## config.mk

```make
export PLATFORM = asap7
export DESIGN_NAME = i2c_arbiter_flat
export DESIGN_NICKNAME = d
export VERILOG_FILES = /design/src/rtl/i2c_arb_pkg.sv /design/src/rtl/i2c_arbiter_if.sv /design/src/rtl/rr_arb2.sv /design/src/rtl/i2c_arbiter.sv /design/src/flat_wrapper.sv
export SDC_FILE = /design/constraint.sdc
export NUM_CORES = 1
export LEC_CHECK = 0
export ABC_AREA = 1
export BUFFER_PORTS_ARGS = -buffer_cell BUFx2_ASAP7_75t_R
export CAP_MARGIN = 20
export CORE_MARGIN = 1
export CORE_UTILIZATION = 45
export CORNER = TC
export DETAILED_ROUTE_END_ITERATION = 6
export GPL_ROUTABILITY_DRIVEN = 0
export HOLD_SLACK_MARGIN = 3.0
export PLACE_DENSITY = 0.73
export SLEW_MARGIN = 40
export SYNTH_ARGS = -nofsm -noshare
export SYNTH_HDL_FRONTEND = slang
export SYNTH_SLANG_ARGS = --single-unit
```

## constraint.sdc

```tcl
# times in ps, capacitances in fF
create_clock -name clk -period 550 [get_ports clk]
set_input_delay 27.5 -clock clk [delete_from_list [all_inputs] [get_ports clk]]
set_output_delay 27.5 -clock clk [all_outputs]
set_load 5 [all_outputs]
```

## src/rtl/i2c_arb_pkg.sv

```systemverilog
// Shared command codes, FSM state encoding and command validation for the
// i2c_arbiter block.
package i2c_arb_pkg;

  localparam logic [2:0] CMD_IDLE  = 3'b000;
  localparam logic [2:0] CMD_WRITE = 3'b001;
  localparam logic [2:0] CMD_READ  = 3'b010;

  localparam logic [1:0] IDLE  = 2'd0;
  localparam logic [1:0] ISSUE = 2'd1;
  localparam logic [1:0] WAIT  = 2'd2;
  localparam logic [1:0] RESP  = 2'd3;

  function automatic logic is_valid_cmd(input logic [2:0] cmd);
    return (cmd == CMD_WRITE) || (cmd == CMD_READ);
  endfunction

endpackage

```

## src/rtl/i2c_arbiter_if.sv

```systemverilog
// Requester-facing bundle of the i2c_arbiter: two request ports, the shared
// response strobe and the busy flag.
interface i2c_arbiter_if #(
  parameter int DW = 32
);
  logic          req0_valid;
  logic          req0_ready;
  logic [2:0]    req0_cmd;
  logic [DW-1:0] req0_wdata;
  logic          req1_valid;
  logic          req1_ready;
  logic [2:0]    req1_cmd;
  logic [DW-1:0] req1_wdata;
  logic          rsp_valid;
  logic          rsp_id;
  logic          rsp_err;
  logic [DW-1:0] rsp_rdata;
  logic          busy;

  modport master (
    output req0_valid, req0_cmd, req0_wdata,
    output req1_valid, req1_cmd, req1_wdata,
    input  req0_ready, req1_ready,
    input  rsp_valid, rsp_id, rsp_err, rsp_rdata, busy
  );

  modport slave (
    input  req0_valid, req0_cmd, req0_wdata,
    input  req1_valid, req1_cmd, req1_wdata,
    output req0_ready, req1_ready,
    output rsp_valid, rsp_id, rsp_err, rsp_rdata, busy
  );
endinterface

```

## src/rtl/rr_arb2.sv

```systemverilog
// Two-way round-robin arbiter: a lone requester always wins, on contention the
// port that did not win last time is granted. Grant state moves on advance.
module rr_arb2 (
  input  logic       clk,
  input  logic       rst,
  input  logic [1:0] req,
  input  logic       advance,
  output logic [1:0] gnt
);

  logic last_grant_reg;

  generate
    for (genvar gi = 0; gi < 2; gi++) begin : g_gnt
      assign gnt[gi] = req[gi] & (~req[1-gi] | (last_grant_reg != 1'(gi)));
    end
  endgenerate

  // Resetting to port 1 makes port 0 the winner of the first contention.
  always_ff @(posedge clk or negedge rst) begin
    if (!rst) begin
      last_grant_reg <= 1'b1;
    end else if (advance) begin
      last_grant_reg <= gnt[1];
    end
  end

endmodule

```

## src/rtl/i2c_arbiter.sv

```systemverilog
// Shares one mod_I2C between two requesters; each transaction runs a fixed
// cycle budget because mod_I2C reports no completion.
module i2c_arbiter
  import i2c_arb_pkg::*;
#(
  parameter int CMD_HOLD    = 4,
  parameter int XFER_CYCLES = 40,
  parameter int DW          = 32
) (
  input  logic          clk,
  input  logic          rst,
  i2c_arbiter_if.slave  bus,
  output logic [DW-1:0] i2c_command,
  output logic [DW-1:0] i2c_dataIn,
  input  logic [DW-1:0] i2c_dataOut
);

  localparam int CW = $clog2(XFER_CYCLES + 1);
  localparam logic [CW-1:0] CNT_LOAD      = CW'(XFER_CYCLES - 1);
  // Count value seen in the last ISSUE cycle; next cycle the counter shows
  // XFER_CYCLES-1-CMD_HOLD and the FSM is in WAIT.
  localparam logic [CW-1:0] CNT_ISSUE_END = CW'(XFER_CYCLES - CMD_HOLD);

  logic [1:0]    state_reg, state_next;
  logic [CW-1:0] count_reg, count_next;
  logic [2:0]    cmd_reg;
  logic [DW-1:0] wdata_reg;
  logic          id_reg;
  logic          rsp_id_reg;
  logic          rsp_err_reg;
  logic [DW-1:0] rsp_rdata_reg;

  logic [1:0]    req;
  logic [1:0]    gnt;
  logic [1:0]    ready;
  logic          accept;
  logic          sel_id;
  logic [2:0]    sel_cmd;
  logic [DW-1:0] sel_wdata;
  logic          sel_valid_cmd;

  assign req = {bus.req1_valid, bus.req0_valid};

  rr_arb2 u_rr_arb2 (
    .clk     (clk),
    .rst     (rst),
    .req     (req),
    .advance (accept),
    .gnt     (gnt)
  );

  // Ready is also forced low while reset is asserted so every output reads 0.
  assign ready         = gnt & {2{(state_reg == IDLE) & rst}};
  assign accept        = |(req & ready);
  assign sel_id        = ready[1];
  assign sel_cmd       = sel_id ? bus.req1_cmd   : bus.req0_cmd;
  assign sel_wdata     = sel_id ? bus.req1_wdata : bus.req0_wdata;
  assign sel_valid_cmd = is_valid_cmd(sel_cmd);

  assign bus.req0_ready = ready[0];
  assign bus.req1_ready = ready[1];
  assign bus.rsp_valid  = (state_reg == RESP);
  assign bus.rsp_id     = rsp_id_reg;
  assign bus.rsp_err    = rsp_err_reg;
  assign bus.rsp_rdata  = rsp_rdata_reg;
  assign bus.busy       = (state_reg != IDLE);

  assign i2c_command = (state_reg == ISSUE) ? {{(DW-3){1'b0}}, cmd_reg} : '0;
  assign i2c_dataIn  = (state_reg != IDLE) ? wdata_reg : '0;

  always_comb begin
    state_next = state_reg;
    count_next = (count_reg != '0) ? count_reg - CW'(1) : count_reg;
    case (state_reg)
      IDLE: begin
        if (accept) begin
          if (sel_valid_cmd) begin
            state_next = ISSUE;
            count_next = CNT_LOAD;
          end else begin
            state_next = RESP;
          end
        end
      end
      ISSUE:   if (count_reg == CNT_ISSUE_END) state_next = WAIT;
      WAIT:    if (count_reg == '0) state_next = RESP;
      RESP:    state_next = IDLE;
      default: state_next = IDLE;
    endcase
  end

  always_ff @(posedge clk or negedge rst) begin
    if (!rst) begin
      state_reg     <= IDLE;
      count_reg     <= '0;
      cmd_reg       <= CMD_IDLE;
      wdata_reg     <= '0;
      id_reg        <= 1'b0;
      rsp_id_reg    <= 1'b0;
      rsp_err_reg   <= 1'b0;
      rsp_rdata_reg <= '0;
    end else begin
      state_reg <= state_next;
      count_reg <= count_next;
      if (accept) begin
        cmd_reg   <= sel_cmd;
        wdata_reg <= sel_valid_cmd ? sel_wdata : '0;
        id_reg    <= sel_id;
      end
      // Response fields change only on entry to RESP and hold afterwards.
      if (state_next == RESP && state_reg != RESP) begin
        if (state_reg == IDLE) begin
          rsp_id_reg    <= sel_id;
          rsp_err_reg   <= 1'b1;
          rsp_rdata_reg <= '0;
        end else begin
          rsp_id_reg    <= id_reg;
          rsp_err_reg   <= 1'b0;
          rsp_rdata_reg <= i2c_dataOut;
        end
      end
    end
  end

endmodule

```

## src/flat_wrapper.sv

```systemverilog
// flat-port wrapper written by rule: the top's interface ports become plain ports
module i2c_arbiter_flat import i2c_arb_pkg::*;
#(
  parameter int CMD_HOLD    = 4,
  parameter int XFER_CYCLES = 40,
  parameter int DW          = 32
)
  (clk, rst, i2c_command, i2c_dataIn, i2c_dataOut, bus_req0_valid, bus_req0_cmd, bus_req0_wdata, bus_req1_valid, bus_req1_cmd, bus_req1_wdata, bus_req0_ready, bus_req1_ready, bus_rsp_valid, bus_rsp_id, bus_rsp_err, bus_rsp_rdata, bus_busy);
  i2c_arbiter_if #(.DW(DW)) bus_i ();
  input  logic clk;
  input  logic rst;
  output logic [DW-1:0] i2c_command;
  output logic [DW-1:0] i2c_dataIn;
  input  logic [DW-1:0] i2c_dataOut;
  input wire logic [$bits(bus_i.req0_valid)-1:0] bus_req0_valid;
  input wire logic [$bits(bus_i.req0_cmd)-1:0] bus_req0_cmd;
  input wire logic [$bits(bus_i.req0_wdata)-1:0] bus_req0_wdata;
  input wire logic [$bits(bus_i.req1_valid)-1:0] bus_req1_valid;
  input wire logic [$bits(bus_i.req1_cmd)-1:0] bus_req1_cmd;
  input wire logic [$bits(bus_i.req1_wdata)-1:0] bus_req1_wdata;
  output wire logic [$bits(bus_i.req0_ready)-1:0] bus_req0_ready;
  output wire logic [$bits(bus_i.req1_ready)-1:0] bus_req1_ready;
  output wire logic [$bits(bus_i.rsp_valid)-1:0] bus_rsp_valid;
  output wire logic [$bits(bus_i.rsp_id)-1:0] bus_rsp_id;
  output wire logic [$bits(bus_i.rsp_err)-1:0] bus_rsp_err;
  output wire logic [$bits(bus_i.rsp_rdata)-1:0] bus_rsp_rdata;
  output wire logic [$bits(bus_i.busy)-1:0] bus_busy;
  assign bus_i.req0_valid = bus_req0_valid;
  assign bus_i.req0_cmd = bus_req0_cmd;
  assign bus_i.req0_wdata = bus_req0_wdata;
  assign bus_i.req1_valid = bus_req1_valid;
  assign bus_i.req1_cmd = bus_req1_cmd;
  assign bus_i.req1_wdata = bus_req1_wdata;
  assign bus_req0_ready = bus_i.req0_ready;
  assign bus_req1_ready = bus_i.req1_ready;
  assign bus_rsp_valid = bus_i.rsp_valid;
  assign bus_rsp_id = bus_i.rsp_id;
  assign bus_rsp_err = bus_i.rsp_err;
  assign bus_rsp_rdata = bus_i.rsp_rdata;
  assign bus_busy = bus_i.busy;
  i2c_arbiter #(.CMD_HOLD(CMD_HOLD), .XFER_CYCLES(XFER_CYCLES), .DW(DW)) u_core (.clk(clk), .rst(rst), .bus(bus_i), .i2c_command(i2c_command), .i2c_dataIn(i2c_dataIn), .i2c_dataOut(i2c_dataOut));
endmodule
```

* Word level (Yosys, flattened, before mapping)
Index checks and enable logic that the tools add are counted.
Operators by class: add/sub/neg operators 1, muxes and demuxes 17, eq/ne operators 8, bitwise operators 10, reduce and logical (&&, ||, !) cells 7
Operators with widths (count):
- $mux W32 | 4
- $mux W6 | 4
- $mux W2 | 4
- $pmux W2 S4 | 1
- $eq A2 B2 Y1 const B | 3
- $eq A6 B6 Y1 const B | 1
- $logic_not A6 Y1 | 1
- $mux W3 | 2
- $reduce_bool A6 Y1 | 1
- $sub A6 B1 Y6 const B | 1
- $and A2 B2 Y2 | 2
- $and A1 B1 Y1 | 3
- $eq A3 B1 Y1 const B | 1
- $eq A3 B2 Y1 const B | 1
- $not A1 Y1 | 3
- $eq A2 B1 Y1 const B | 1
- $logic_not A2 Y1 | 1
- $mux W1 | 2
- $ne A2 B2 Y1 const B | 1
- $or A1 B1 Y1 | 2
- $reduce_bool A2 Y1 | 1
- $reduce_or A2 Y1 | 1
- $logic_and A1 B1 Y1 | 1
- $logic_or A1 B1 Y1 | 1
Storage, ports and cells: bits of input ports 106, register bits 79, output and inout bits 102, logic and storage cells 52

* Longest topological paths before layout
Gate-level depths: netlist (run 1).
depth in word-level cells 12, mapped depth 12, mapped depth without buffers 11

* Cells and area by module
Synthesis (run 1) repeated with hierarchy kept, for this count alone.
Unflattened totals: cell total of the unflattened synthesis 569, area, all modules 71.879 um^2
Modules (own cells, without submodules):
- i2c_arbiter | cells each 560, area an instance 70.859 um^2, instances 1
- rr_arb2 | cells each 9, area an instance 1.021 um^2, instances 1

* Worst setup path after synthesis (run 1)
No wires, ideal clock.
path kind register to register, start point register u_core.u_rr_arb2.last_grant_reg, end point register u_core.rsp_rdata_reg[10], in the netlist u_core.bus.rsp_rdata[10], arrival time 342.0 ps, buffers on the path 1, required time 527.7 ps, period minus slack after synthesis 364.3 ps, cell stages (with the launch flop) 11, path slack 185.7 ps, cell sequence DFFASRHQNx1 -> OAI21x1 -> NOR2x2 -> INVx4 -> OAI21x1 -> NAND2x2 -> AOI21x1 -> OAI21x1 -> BUFx6f -> NAND2x1 -> NAND2x1
Between the ends: longest elaborated chain between the ends 12, elaborated cells on any way between the ends 17, classes of those cells eq/ne: 3; mux: 4; bitwise: 7; reduce/logical: 3
Ends and longest elaborated chain:
- from (decl) | line rr_arb2.sv:11 | logic last_grant_reg;
- from (signal assigned) | line rr_arb2.sv:24 | last_grant_reg <= gnt[1];
- $not A1 Y1 * | line rr_arb2.sv:15 | assign gnt[gi] = req[gi] & (~req[1-gi] | (last_grant_reg != 1'(gi)));
- $or A1 B1 Y1 * | line rr_arb2.sv:15
- $and A1 B1 Y1 * | line rr_arb2.sv:15
- $and A2 B2 Y2 * | line i2c_arbiter.sv:53 | assign ready = gnt & {2{(state_reg == IDLE) & rst}};
- via bus_req1_ready | line flat_wrapper.sv:22 | output wire logic [$bits(bus_i.req1_ready)-1:0] bus_req1_ready;
- $mux W3 | line i2c_arbiter.sv:56 | assign sel_cmd = sel_id ? bus.req1_cmd : bus.req0_cmd;
- $eq A3 B1 Y1 / $eq A3 B2 Y1 (equally long branches) | line i2c_arb_pkg.sv:15 | return (cmd == CMD_WRITE) || (cmd == CMD_READ);
- $logic_or A1 B1 Y1 | line i2c_arb_pkg.sv:15
- $mux W2 | line i2c_arbiter.sv:77 | if (sel_valid_cmd) begin
- $mux W2 * | line i2c_arbiter.sv:76 | if (accept) begin
- $pmux W2 S4 * | line i2c_arbiter.sv:74 | case (state_reg)
- $eq A2 B2 Y1 * | line i2c_arbiter.sv:111 | if (state_next == RESP && state_reg != RESP) begin
- $logic_and A1 B1 Y1 * | line i2c_arbiter.sv:111
- to (signal assigned) | line i2c_arbiter.sv:119 | rsp_rdata_reg <= i2c_dataOut;
- to (decl) | line i2c_arbiter.sv:31 | logic [DW-1:0] rsp_rdata_reg;
Mark *: on every way through the listed nets, which the timed path passes. The rest lies on a longest branch. A chain may end at the register's enable or synchronous reset.

* Worst setup path after layout (run 1)
start point register u_core.state_reg[1], end point register u_core.rsp_rdata_reg[25], in the netlist u_core.bus.rsp_rdata[25]
Between the ends: longest elaborated chain between the ends 11, elaborated cells on any way between the ends 21, classes of those cells eq/ne: 7; mux: 7; bitwise: 3; reduce/logical: 4
Ends and longest elaborated chain:
- from (decl) | line i2c_arbiter.sv:24 | logic [1:0] state_reg, state_next;
- from (signal assigned) | line i2c_arbiter.sv:103 | state_reg <= state_next;
- $logic_not A2 Y1 | line i2c_arbiter.sv:53, i2c_arbiter.sv:74, i2c_arbiter.sv:112
- $and A1 B1 Y1 | line i2c_arbiter.sv:53
- $and A2 B2 Y2 | line i2c_arbiter.sv:53
- $mux W3 | line i2c_arbiter.sv:56
- $eq A3 B1 Y1 / $eq A3 B2 Y1 (equally long branches) | line i2c_arb_pkg.sv:15
- $logic_or A1 B1 Y1 | line i2c_arb_pkg.sv:15
- $mux W2 | line i2c_arbiter.sv:77
- $mux W2 | line i2c_arbiter.sv:76
- $pmux W2 S4 | line i2c_arbiter.sv:74
- $eq A2 B2 Y1 | line i2c_arbiter.sv:111
- $logic_and A1 B1 Y1 | line i2c_arbiter.sv:111
Parallel ways exist; a longest one is shown, timed or not.

==> run metrics, run 1 <==
status=finished clean; Final Cycle Share=81.0%; Syn. warnings=1; Clk Latency, worst-skew pair=64 ps; detailed-route via count=5639; P_int=580 uW; final setup violating endpoints=0; Crit Path Max Fanout=36; Sw Share=45.2%; total track usage=9.31%; Starting Density=46.6%; Seq/Total Area, Yosys=42.6%; Reg clk slew, reported paths=22 ps; Post-Syn Instances=559; syn_area_per_cell=0.126 um^2; worst-margin pin slew=149 ps; Setup TNS=0 ps; # IOs=208; Fin. Hold Viols=0; minimum clock period after layout=445 ps; CP Capture Type=register; hold_buf cts=63; power per cell area=11200 nW/um^2; dpl hpwl=1190 um; fmax=2250 MHz; grt ovf=0; clk sinks=79; share of cells above drive strength 1=39.4%; first-pass GRT wire length=2570 um; RSZ-0062 raised after global routing=false; core box area=151 um^2; Die H=14.5 um; htree depth=3; Via density=5.84; combinational power share=59.6%; row count=45; CTS tree=built; max-cap check violation count=0; die area=210 um^2; Ant. Diodes=0; Pwr Total=1060 uW; clk buf depth=2; Syn-to-layout area delta=34.0%; post-synth cell types=23; Die Wd=14.5 um; Routed WL per cell=1.66 um; vias in the first global route=5540; Clk pwr share=11.5%; Max transition margin=53.3%; HP Class=in2reg; nets=976; residual DRC count=0; Final ANT Viol Nets=0; Critical Setup Path Class=reg2reg; CTS resizes=0; DR iter-0 viols=90; final slew viol count=0; flops & latches, synth=79; root buffer cell=BUFx4; CP startpoint kind=register; wirelength, routed=1600 um; required time worst endpoint=595 ps; largest net degree at the start of global routing=80; Num CTS Buffers=9; post-synthesis instance area=70.3 um^2; Final Skew=4.61 ps; arrival time of the worst setup path=491 ps; setup bufs post-CTS=0; Lkg Pwr=0.0662 uW; Pre-antenna DRT Iters=4; Net Sw Power=478 uW; VDD IR max=3160 uV; port bufs=178; sequential group share of total power=28.9%
routing by layer:
layer | GRT usage [%] | vias up | routed length (um)
M1 | - | 2212 | -
M2 | 20.2 | 2899 | 562
M3 | 16.8 | 428 | 709
M4 | 5.60 | 100 | 246
M5 | 3.56 | 0 | 82
M6 | 0 | 0 | 0
M7 | 0 | - | 0
cells in the mapped netlist:
cell / count / area [um^2]
TIEHIx1: 1 / 0.0437
INVx2: 1 / 0.0583
NAND2x1: 108 / 9.45
AND2x2: 65 / 5.69
NOR2x2: 1 / 0.146
INVx4: 1 / 0.0875
NAND2x2: 1 / 0.146
TIELOx1: 1 / 0.0437
OAI21x1: 14 / 1.63
AO21x1: 46 / 4.02
BUFx2: 54 / 3.94
XNOR2x2: 1 / 0.160
NAND3x1: 2 / 0.321
NOR2x1: 15 / 1.31
BUFx6f: 6 / 0.875
INVx1: 86 / 3.76
AO22x1: 32 / 4.20
AND3x1: 35 / 3.06
DFFASRHQNx1: 79 / 29.9
OA21x2: 2 / 0.204
XOR2x2: 2 / 0.321
AOI21x1: 5 / 0.583
NAND3x2: 1 / 0.292
cell type report:
| cell class | instances | area, um^2 |
|---|---|---|
| tie | 108 | 4.72 |
| inverter | 88 | 3.91 |
| timing repair buffer | 254 | 19.5 |
| sequential | 79 | 29.9 |
| clock inverter | 1 | 0.0729 |
| multi-input combinational | 330 | 31.5 |
| fill | 801 | 56.7 |
| clock buffer | 15 | 1.92 |
| tap | 90 | 2.62 |
power by group through the flow:
| stage | logic (uW) | clock network [uW] | registers [uW] |
|---|---|---|---|
| 5_1_grt | 661 | 129 | 309 |
| 3_3_place_gp | 607 | 0 | 310 |
| 6_report | 630 | 122 | 306 |
| 4_1_cts | 624 | 123 | 306 |
| 2_1_floorplan | 511 | 0 | 304 |
| 3_5_place_dp | 613 | 0 | 311 |
metrics by stage:
stage	setup WS [ps]	std cells	utilization, %	instance area, um^2	hold WS (ps)
after floorplan	186	665	-	74.9	0.832
after global placement	119	880	57.2	86.3	69.0
after detailed placement	105	882	57.4	86.6	69.5
after CTS	107	961	61.7	93.2	3.39
after global routing	82.6	965	62.4	94.2	3.06
final	105	965	62.4	94.2	5.01
critical path: stages (launching register included):
cell,delay (ps)
DFFASRHQNx1,91
NAND3x2,49
NOR2x2,31
INVx4,40
OAI21x1,30
NAND2x2,24
AOI21x1,18
OAI21x1,17
BUFx3,65
NAND2x1,23
NAND2x1,20
logic make-up (layout without fill, tap and decap cells):
group	count (synthesis)	after routing	share of synthesized area, %
other	2	108	0.124
flip-flops	79	79	42.6
buffers and inverters	148	358	12.4
XOR/XNOR	3	3	0.685
AND/OR/NAND/NOR	228	228	29.0
AO/OA/AOI/OAI	99	99	15.1
path summary, 6_finish.rpt:
| kind | startpoint | to | slack (ps) | cells past startpoint |
|---|---|---|---|---|
| max | u_core.state_reg[1] | u_core.bus.rsp_rdata[25] | 105 | 10 |
| min | bus_req0_cmd[2] | u_core.cmd_reg[2] | 5 | 4 |
| max reg2reg | u_core.state_reg[1] | u_core.bus.rsp_rdata[25] | 105 | 10 |
| min reg2reg | u_core.id_reg | u_core.id_reg | 68 | 2 |
| max in group asynchronous | rst | u_core.u_rr_arb2.last_grant_reg | 419 | 5 |
| min in group asynchronous | rst | u_core.bus.rsp_rdata[3] | 8 | 3 |
placed cells by master, fill, tap and decap left out, drive strengths merged:
cell and count:
AND2 65, AND3 35, AO21 46, AO22 32, AOI21 5, BUF 269
DFFASRHQN 79, INV 89, NAND2 109, NAND3 3, NOR2 16, OA21 2
OAI21 14, TIEHI 79, TIELO 29, XNOR2 1, XOR2 2
Note: power is estimated with default switching activity, not from simulation.
==> run 2, diff against run 1 <==
Settings changed: PLACE_DENSITY 0.73 to 0.76.
Clock period 550 ps to 364 ps, I/O delays scaled along.
==> run metrics, run 2 (synthesized netlist as in run 1, its figures left out) <==
Critical Setup Path Class=reg2out; CP Capture Type=output pin; slowest stage cell, crit path=DFFASRHQNx1; arrival time of the worst setup path=329 ps (-162 ps); core box area=151 um^2 (unchanged); fmax=2880 MHz; RSZ-0062 raised after global routing=false; HP Class=in2reg; Clk Latency, worst-skew pair=62 ps (-2 ps); nets=1018 (+4.3%); residual DRC count=0 (unchanged); Multi-input gate area=31.5 um^2 (unchanged); Routed WL per cell=1.65 um (-0.26%); root buffer cell=BUFx4; Final ANT Viol Nets=0 (unchanged); Hold Crit Depth=4 (unchanged); share of cells above drive strength 1=42.2% (+2.8 points); final slew viol count=0 (unchanged); clk buf depth=2 (unchanged); Seq. cell area=29.9 um^2 (unchanged); Crit Path Max Fanout=66 (+83%); die area=210 um^2 (unchanged); status=finished clean; CP startpoint kind=register; clk sinks=79 (unchanged); Lkg Pwr=0.0683 uW (+3.2%); Starting Density=46.6% (unchanged); Reg clk slew, reported paths=23 ps (about the same); port bufs=178 (unchanged); Die H=14.5 um (unchanged); Final Cycle Share=95.4%; most frequent cells in the layout=281 x BUFx2, 108 x NAND2x1, 85 x INVx1, 79 x DFFASRHQNx1, 79 x TIEHIx1; Fin. Hold Viols=0 (unchanged); Die Wd=14.5 um (unchanged); detailed-route via count=5898 (+4.6%); max incr delay on CP=83 ps (-8 ps); max-cap check violation count=0 (unchanged); worst reg2reg path depth=10 (unchanged); Fillers=749 (-6.5%); CTS tree=built; largest net degree at the start of global routing=67 (-16%); Post-Route Utilization=63.9% (+1.4 points); Syn-to-layout area delta=37.1%; Via density=5.87 (+0.43%); DR iter-0 viols=107 (+19%); commonest non-fill, non-tap cell in the layout=BUFx2; hold slack=6.81 ps (+1.81 ps); VDD IR max=6040 uV (+91%); minimum clock period after layout=347 ps; htree depth=3 (unchanged); row count=45 (unchanged); CP Cell Sequence=NAND2x1 > BUFx4 > AND2x2 > BUFx2; wirelength, routed=1660 um (+3.9%); grt ovf=0 (unchanged); Max transition margin=47.8% (-5.5 points); Num CTS Buffers=9 (unchanged); # IOs=208 (unchanged); vias in the first global route=5843 (+5.5%); dpl hpwl=1200 um (+1.2%); total track usage=9.54% (+0.23 points); Setup TNS=0 ps (unchanged); required time worst endpoint=346 ps (-250 ps); Final Skew=3.99 ps (-0.618 ps); first-pass GRT wire length=2630 um (+2.3%); final setup violating endpoints=0 (unchanged); worst-margin pin slew=167 ps (+17.6 ps); Pre-antenna DRT Iters=4 (unchanged); power per cell area=16500 nW/um^2 (+47%); Ant. Diodes=0 (unchanged)
-- run 2: metal layers --
| metal | up-vias | track usage (%) | wire, um |
|---|---|---|---|
| M1 | 2294 | - | - |
| M2 | 3052 | 19.3 | 559 |
| M3 | 445 | 18.2 | 754 |
| M4 | 107 | 5.58 | 250 |
| M5 | 0 | 4.13 | 97 |
| M6 | 0 | 0 | 0 |
| M7 | - | 0 | 0 |
-- run 2: path summary, 6_finish.rpt --
check | slack, ps | to | startpoint
setup reg to reg | 20 | u_core.bus.rsp_rdata[9] | u_core.state_reg[0]
hold reg to reg | 70 | u_core.id_reg | u_core.id_reg
hold / removal | 7 | u_core.wdata_reg[8] | bus_req1_wdata[8]
max in group asynchronous | 297 | u_core.wdata_reg[0] | rst
min in group asynchronous | 17 | u_core.state_reg[1] | rst
setup / recovery | 17 | i2c_dataIn[30] | u_core.state_reg[0]
-- run 2: area by class of cell --
type	instances	share of cell area, %
inverters	88	4.07
flip-flops and latches	79	31.1
multi-input cells	330	32.7
well taps	90	2.72
repair buffers	296	22.9
clock buffers	14	1.60
tie cells	108	4.90
-- run 2: timing repair --
item | 4_1_cts | 5_1_grt
pin swaps | 1 | 0
gates resized for setup | 0 | 5
endpoints found under the setup margin | 4 | 65
hold buffers | 93 | 7
setup buffers | 2 | 1
hold endpoints to repair | 91 | 7
-- run 2: worst max-delay path, delay by kind of cell, from the launching register on --
family	cells	cell delay, ps
flip-flops	1	83
buffers and inverters	2	101
AND/OR/NAND/NOR	2	67
-- run 2: stage by stage --
step                      std cells  instance area, um^2  power, uW  setup slack, ps
after detailed placement        888                 87.2       1410           -0.210
after CTS                       997                 95.7       1590             2.38
after floorplan                 665                 74.9       1230             1.62
after global routing           1005                 96.4       1650             5.67
after global placement          888                 87.2       1400             6.13
final                          1005                 96.4       1590             16.6
-- run 2: power breakdown --
part | switching [uW] | internal [uW] | total (uW)
combinational | 595 | 383 | 978
sequential | 49.9 | 410 | 460
clock | 79.3 | 75.4 | 155
==> run 3, diff against run 2 <==
Settings changed: BUFFER_PORTS_ARGS -buffer_cell BUFx2_ASAP7_75t_R to not set, DONT_BUFFER_PORTS set to 1, PLACE_DENSITY 0.76 to 0.63.
Clock period 364 ps to 305 ps, I/O delays scaled along.
==> run metrics, run 3 (synthesized netlist as in run 1, its figures left out) <==
status=finished, violations left; failing checks=setup timing; Starting Density=46.6% (unchanged); Max transition margin=58.6% (+11 points); r2r startpoint=u_core.state_reg[1]; commonest non-fill, non-tap cell in the layout=BUFx2; most frequent cells in the layout=223 x BUFx2, 92 x NAND2x1, 85 x INVx1, 79 x DFFASRHQNx1, 79 x TIEHIx1; core box area=151 um^2 (unchanged); DR iter-0 viols=85 (-21%); worst-margin pin slew=132 ps (-34.4 ps); Critical Setup Path Class=reg2reg; # IOs=208 (unchanged); CP startpoint kind=register; die area=210 um^2 (unchanged); Die H=14.5 um (unchanged); VDD IR max=5050 uV (-16%); clk buf depth=2 (unchanged); detailed-route via count=6130 (+3.9%); HP Class=in2reg; Final Cycle Share=106%; htree depth=3 (unchanged); Reg clk slew, reported paths=26 ps (+3 ps); CTS tree=built; max-cap check violation count=0 (unchanged); nets=1007 (-1.1%); Routed WL per cell=1.83 um (+11%); largest net degree at the start of global routing=80 (+19%); hold wc startpoint=i2c_dataOut[2]; Die Wd=14.5 um (unchanged); Multi-input gate area=32.5 um^2 (+3.0%); Hold Crit Depth=5 (+1); RSZ-0062 raised after global routing=true; worst r2r dst=u_core.bus.rsp_rdata[4]; share of cells above drive strength 1=43.5% (+1.3 points); dpl hpwl=1130 um (-6.3%); power per cell area=20500 nW/um^2 (+24%); worst reg2reg path depth=11 (+1); fmax=3110 MHz; setup ws final=-16.9 ps (-33.6 ps); Pwr Total=2030 uW (+28%); row count=45 (unchanged); required time worst endpoint=352 ps (+6 ps); Fillers=753 (+0.53%); clk sinks=79 (unchanged); Syn-to-layout area delta=41.2%; Final Skew=4.30 ps (+0.304 ps); wirelength, routed=1820 um (+9.7%); placed cell areas=76.4 um^2 (-12%); Seq. cell area=29.9 um^2 (unchanged); first-pass GRT wire length=2670 um (+1.6%); Final ANT Viol Nets=0 (unchanged); Post-Route Utilization=65.8% (+1.9 points); port bufs=0 (-100%); final instance area=99.2 um^2 (+3.0%); Hold EP=u_core.bus.rsp_rdata[2]; final setup violating endpoints=43 (+43); CP Capture Type=register; Num CTS Buffers=9 (unchanged); residual DRC count=0 (unchanged); reg2reg setup slack=-17 ps (-37 ps); minimum clock period after layout=322 ps; total track usage=9.95% (+0.41 points); Clk Latency, worst-skew pair=64 ps (+2 ps); grt ovf=0 (unchanged); Pre-antenna DRT Iters=4 (unchanged); arrival time of the worst setup path=369 ps (+40 ps); Ant. Diodes=0 (unchanged); root buffer cell=BUFx4; Lkg Pwr=0.0753 uW (+10%); Crit Path Max Fanout=8 (-88%); Fin. Hold Viols=0 (unchanged); final slew viol count=0 (unchanged); Via density=6.15 (+4.9%); vias in the first global route=5594 (-4.3%)
==> run 3: changes by cell type in the layout (fill, tap and decap cells not counted), sizes merged <==
cell | previous run | this run
INV | 88 | 92
BUF | 310 | 297
==> run 3: metrics by stage <==
stage                     hold WS, ps  setup WS [ps]  instances  setup TNS, ps
final                            5.95          -16.9        996           -462
after global routing             3.06          -27.2        996          -1414
after CTS                       -4.43          -12.2        921           -496
after detailed placement        -2.19          -18.5        731           -466
after global placement          -2.83          -13.8        731           -355
after floorplan                 -11.4          -56.3        665          -2760
==> run 3: cell type report <==
type | instances | area share [%]
Clock buffer | 12 | 1.48
Clock inverter | 4 | 0.323
Inverter | 88 | 3.95
Multi-Input combinational cell | 330 | 32.7
Sequential cell | 79 | 30.2
Tap cell | 90 | 2.64
Tie cell | 108 | 4.76
Timing Repair Buffer | 285 | 23.9
==> run 3: worst max-delay path, stage by stage (launching register included) <==
cell and delay [ps]:
DFFASRHQNx1 82, NAND2x1 32, NOR2x1 26, NAND3x1 20, NAND2x1 15, AOI21x1 18, AOI21x1 15, OAI21x1 16
BUFx6f 26, BUFx12f 24, NAND2x1 11, NAND2x1 13
==> run 3: layer usage <==
layer  track usage (%)  routed length (um)
M2                19.5                 552
M3                19.7                 883
M4                4.21                 226
M5                5.62                 160
M6                   0                   0
M7                   0                   0
==> run 3: worst max path at each step <==
stage                                to  cells past startpoint                 from
2_1_floorplan  u_core.bus.rsp_rdata[10]                     10  u_core.state_reg[0]
3_3_place_gp    u_core.bus.rsp_rdata[4]                     11  u_core.state_reg[0]
3_5_place_dp   u_core.bus.rsp_rdata[25]                     10  u_core.state_reg[1]
4_1_cts        u_core.bus.rsp_rdata[28]                     11  u_core.state_reg[1]
5_1_grt        u_core.bus.rsp_rdata[29]                     11  u_core.state_reg[1]
6_report        u_core.bus.rsp_rdata[4]                     11  u_core.state_reg[1]
==> run 3: what timing repair did <==
action                                  4_1_cts  5_1_grt
gates cloned                                  6        0
endpoints found under the setup margin       72      101
hold buffers                                154       71
hold endpoints to repair                    147       53
setup buffers                                14        4
pin swaps                                    25       15
==> run 3: power by group <==
| group | leakage [uW] | switching (uW) | total [uW] | internal [uW] |
|---|---|---|---|---|
| logic | 0.0606 | 757 | 1280 | 527 |
| clock network | 0.00222 | 111 | 206 | 94.3 |
| registers | 0.0125 | 54.4 | 544 | 489 |
| total | 0.0753 | 923 | 2030 | 1110 |
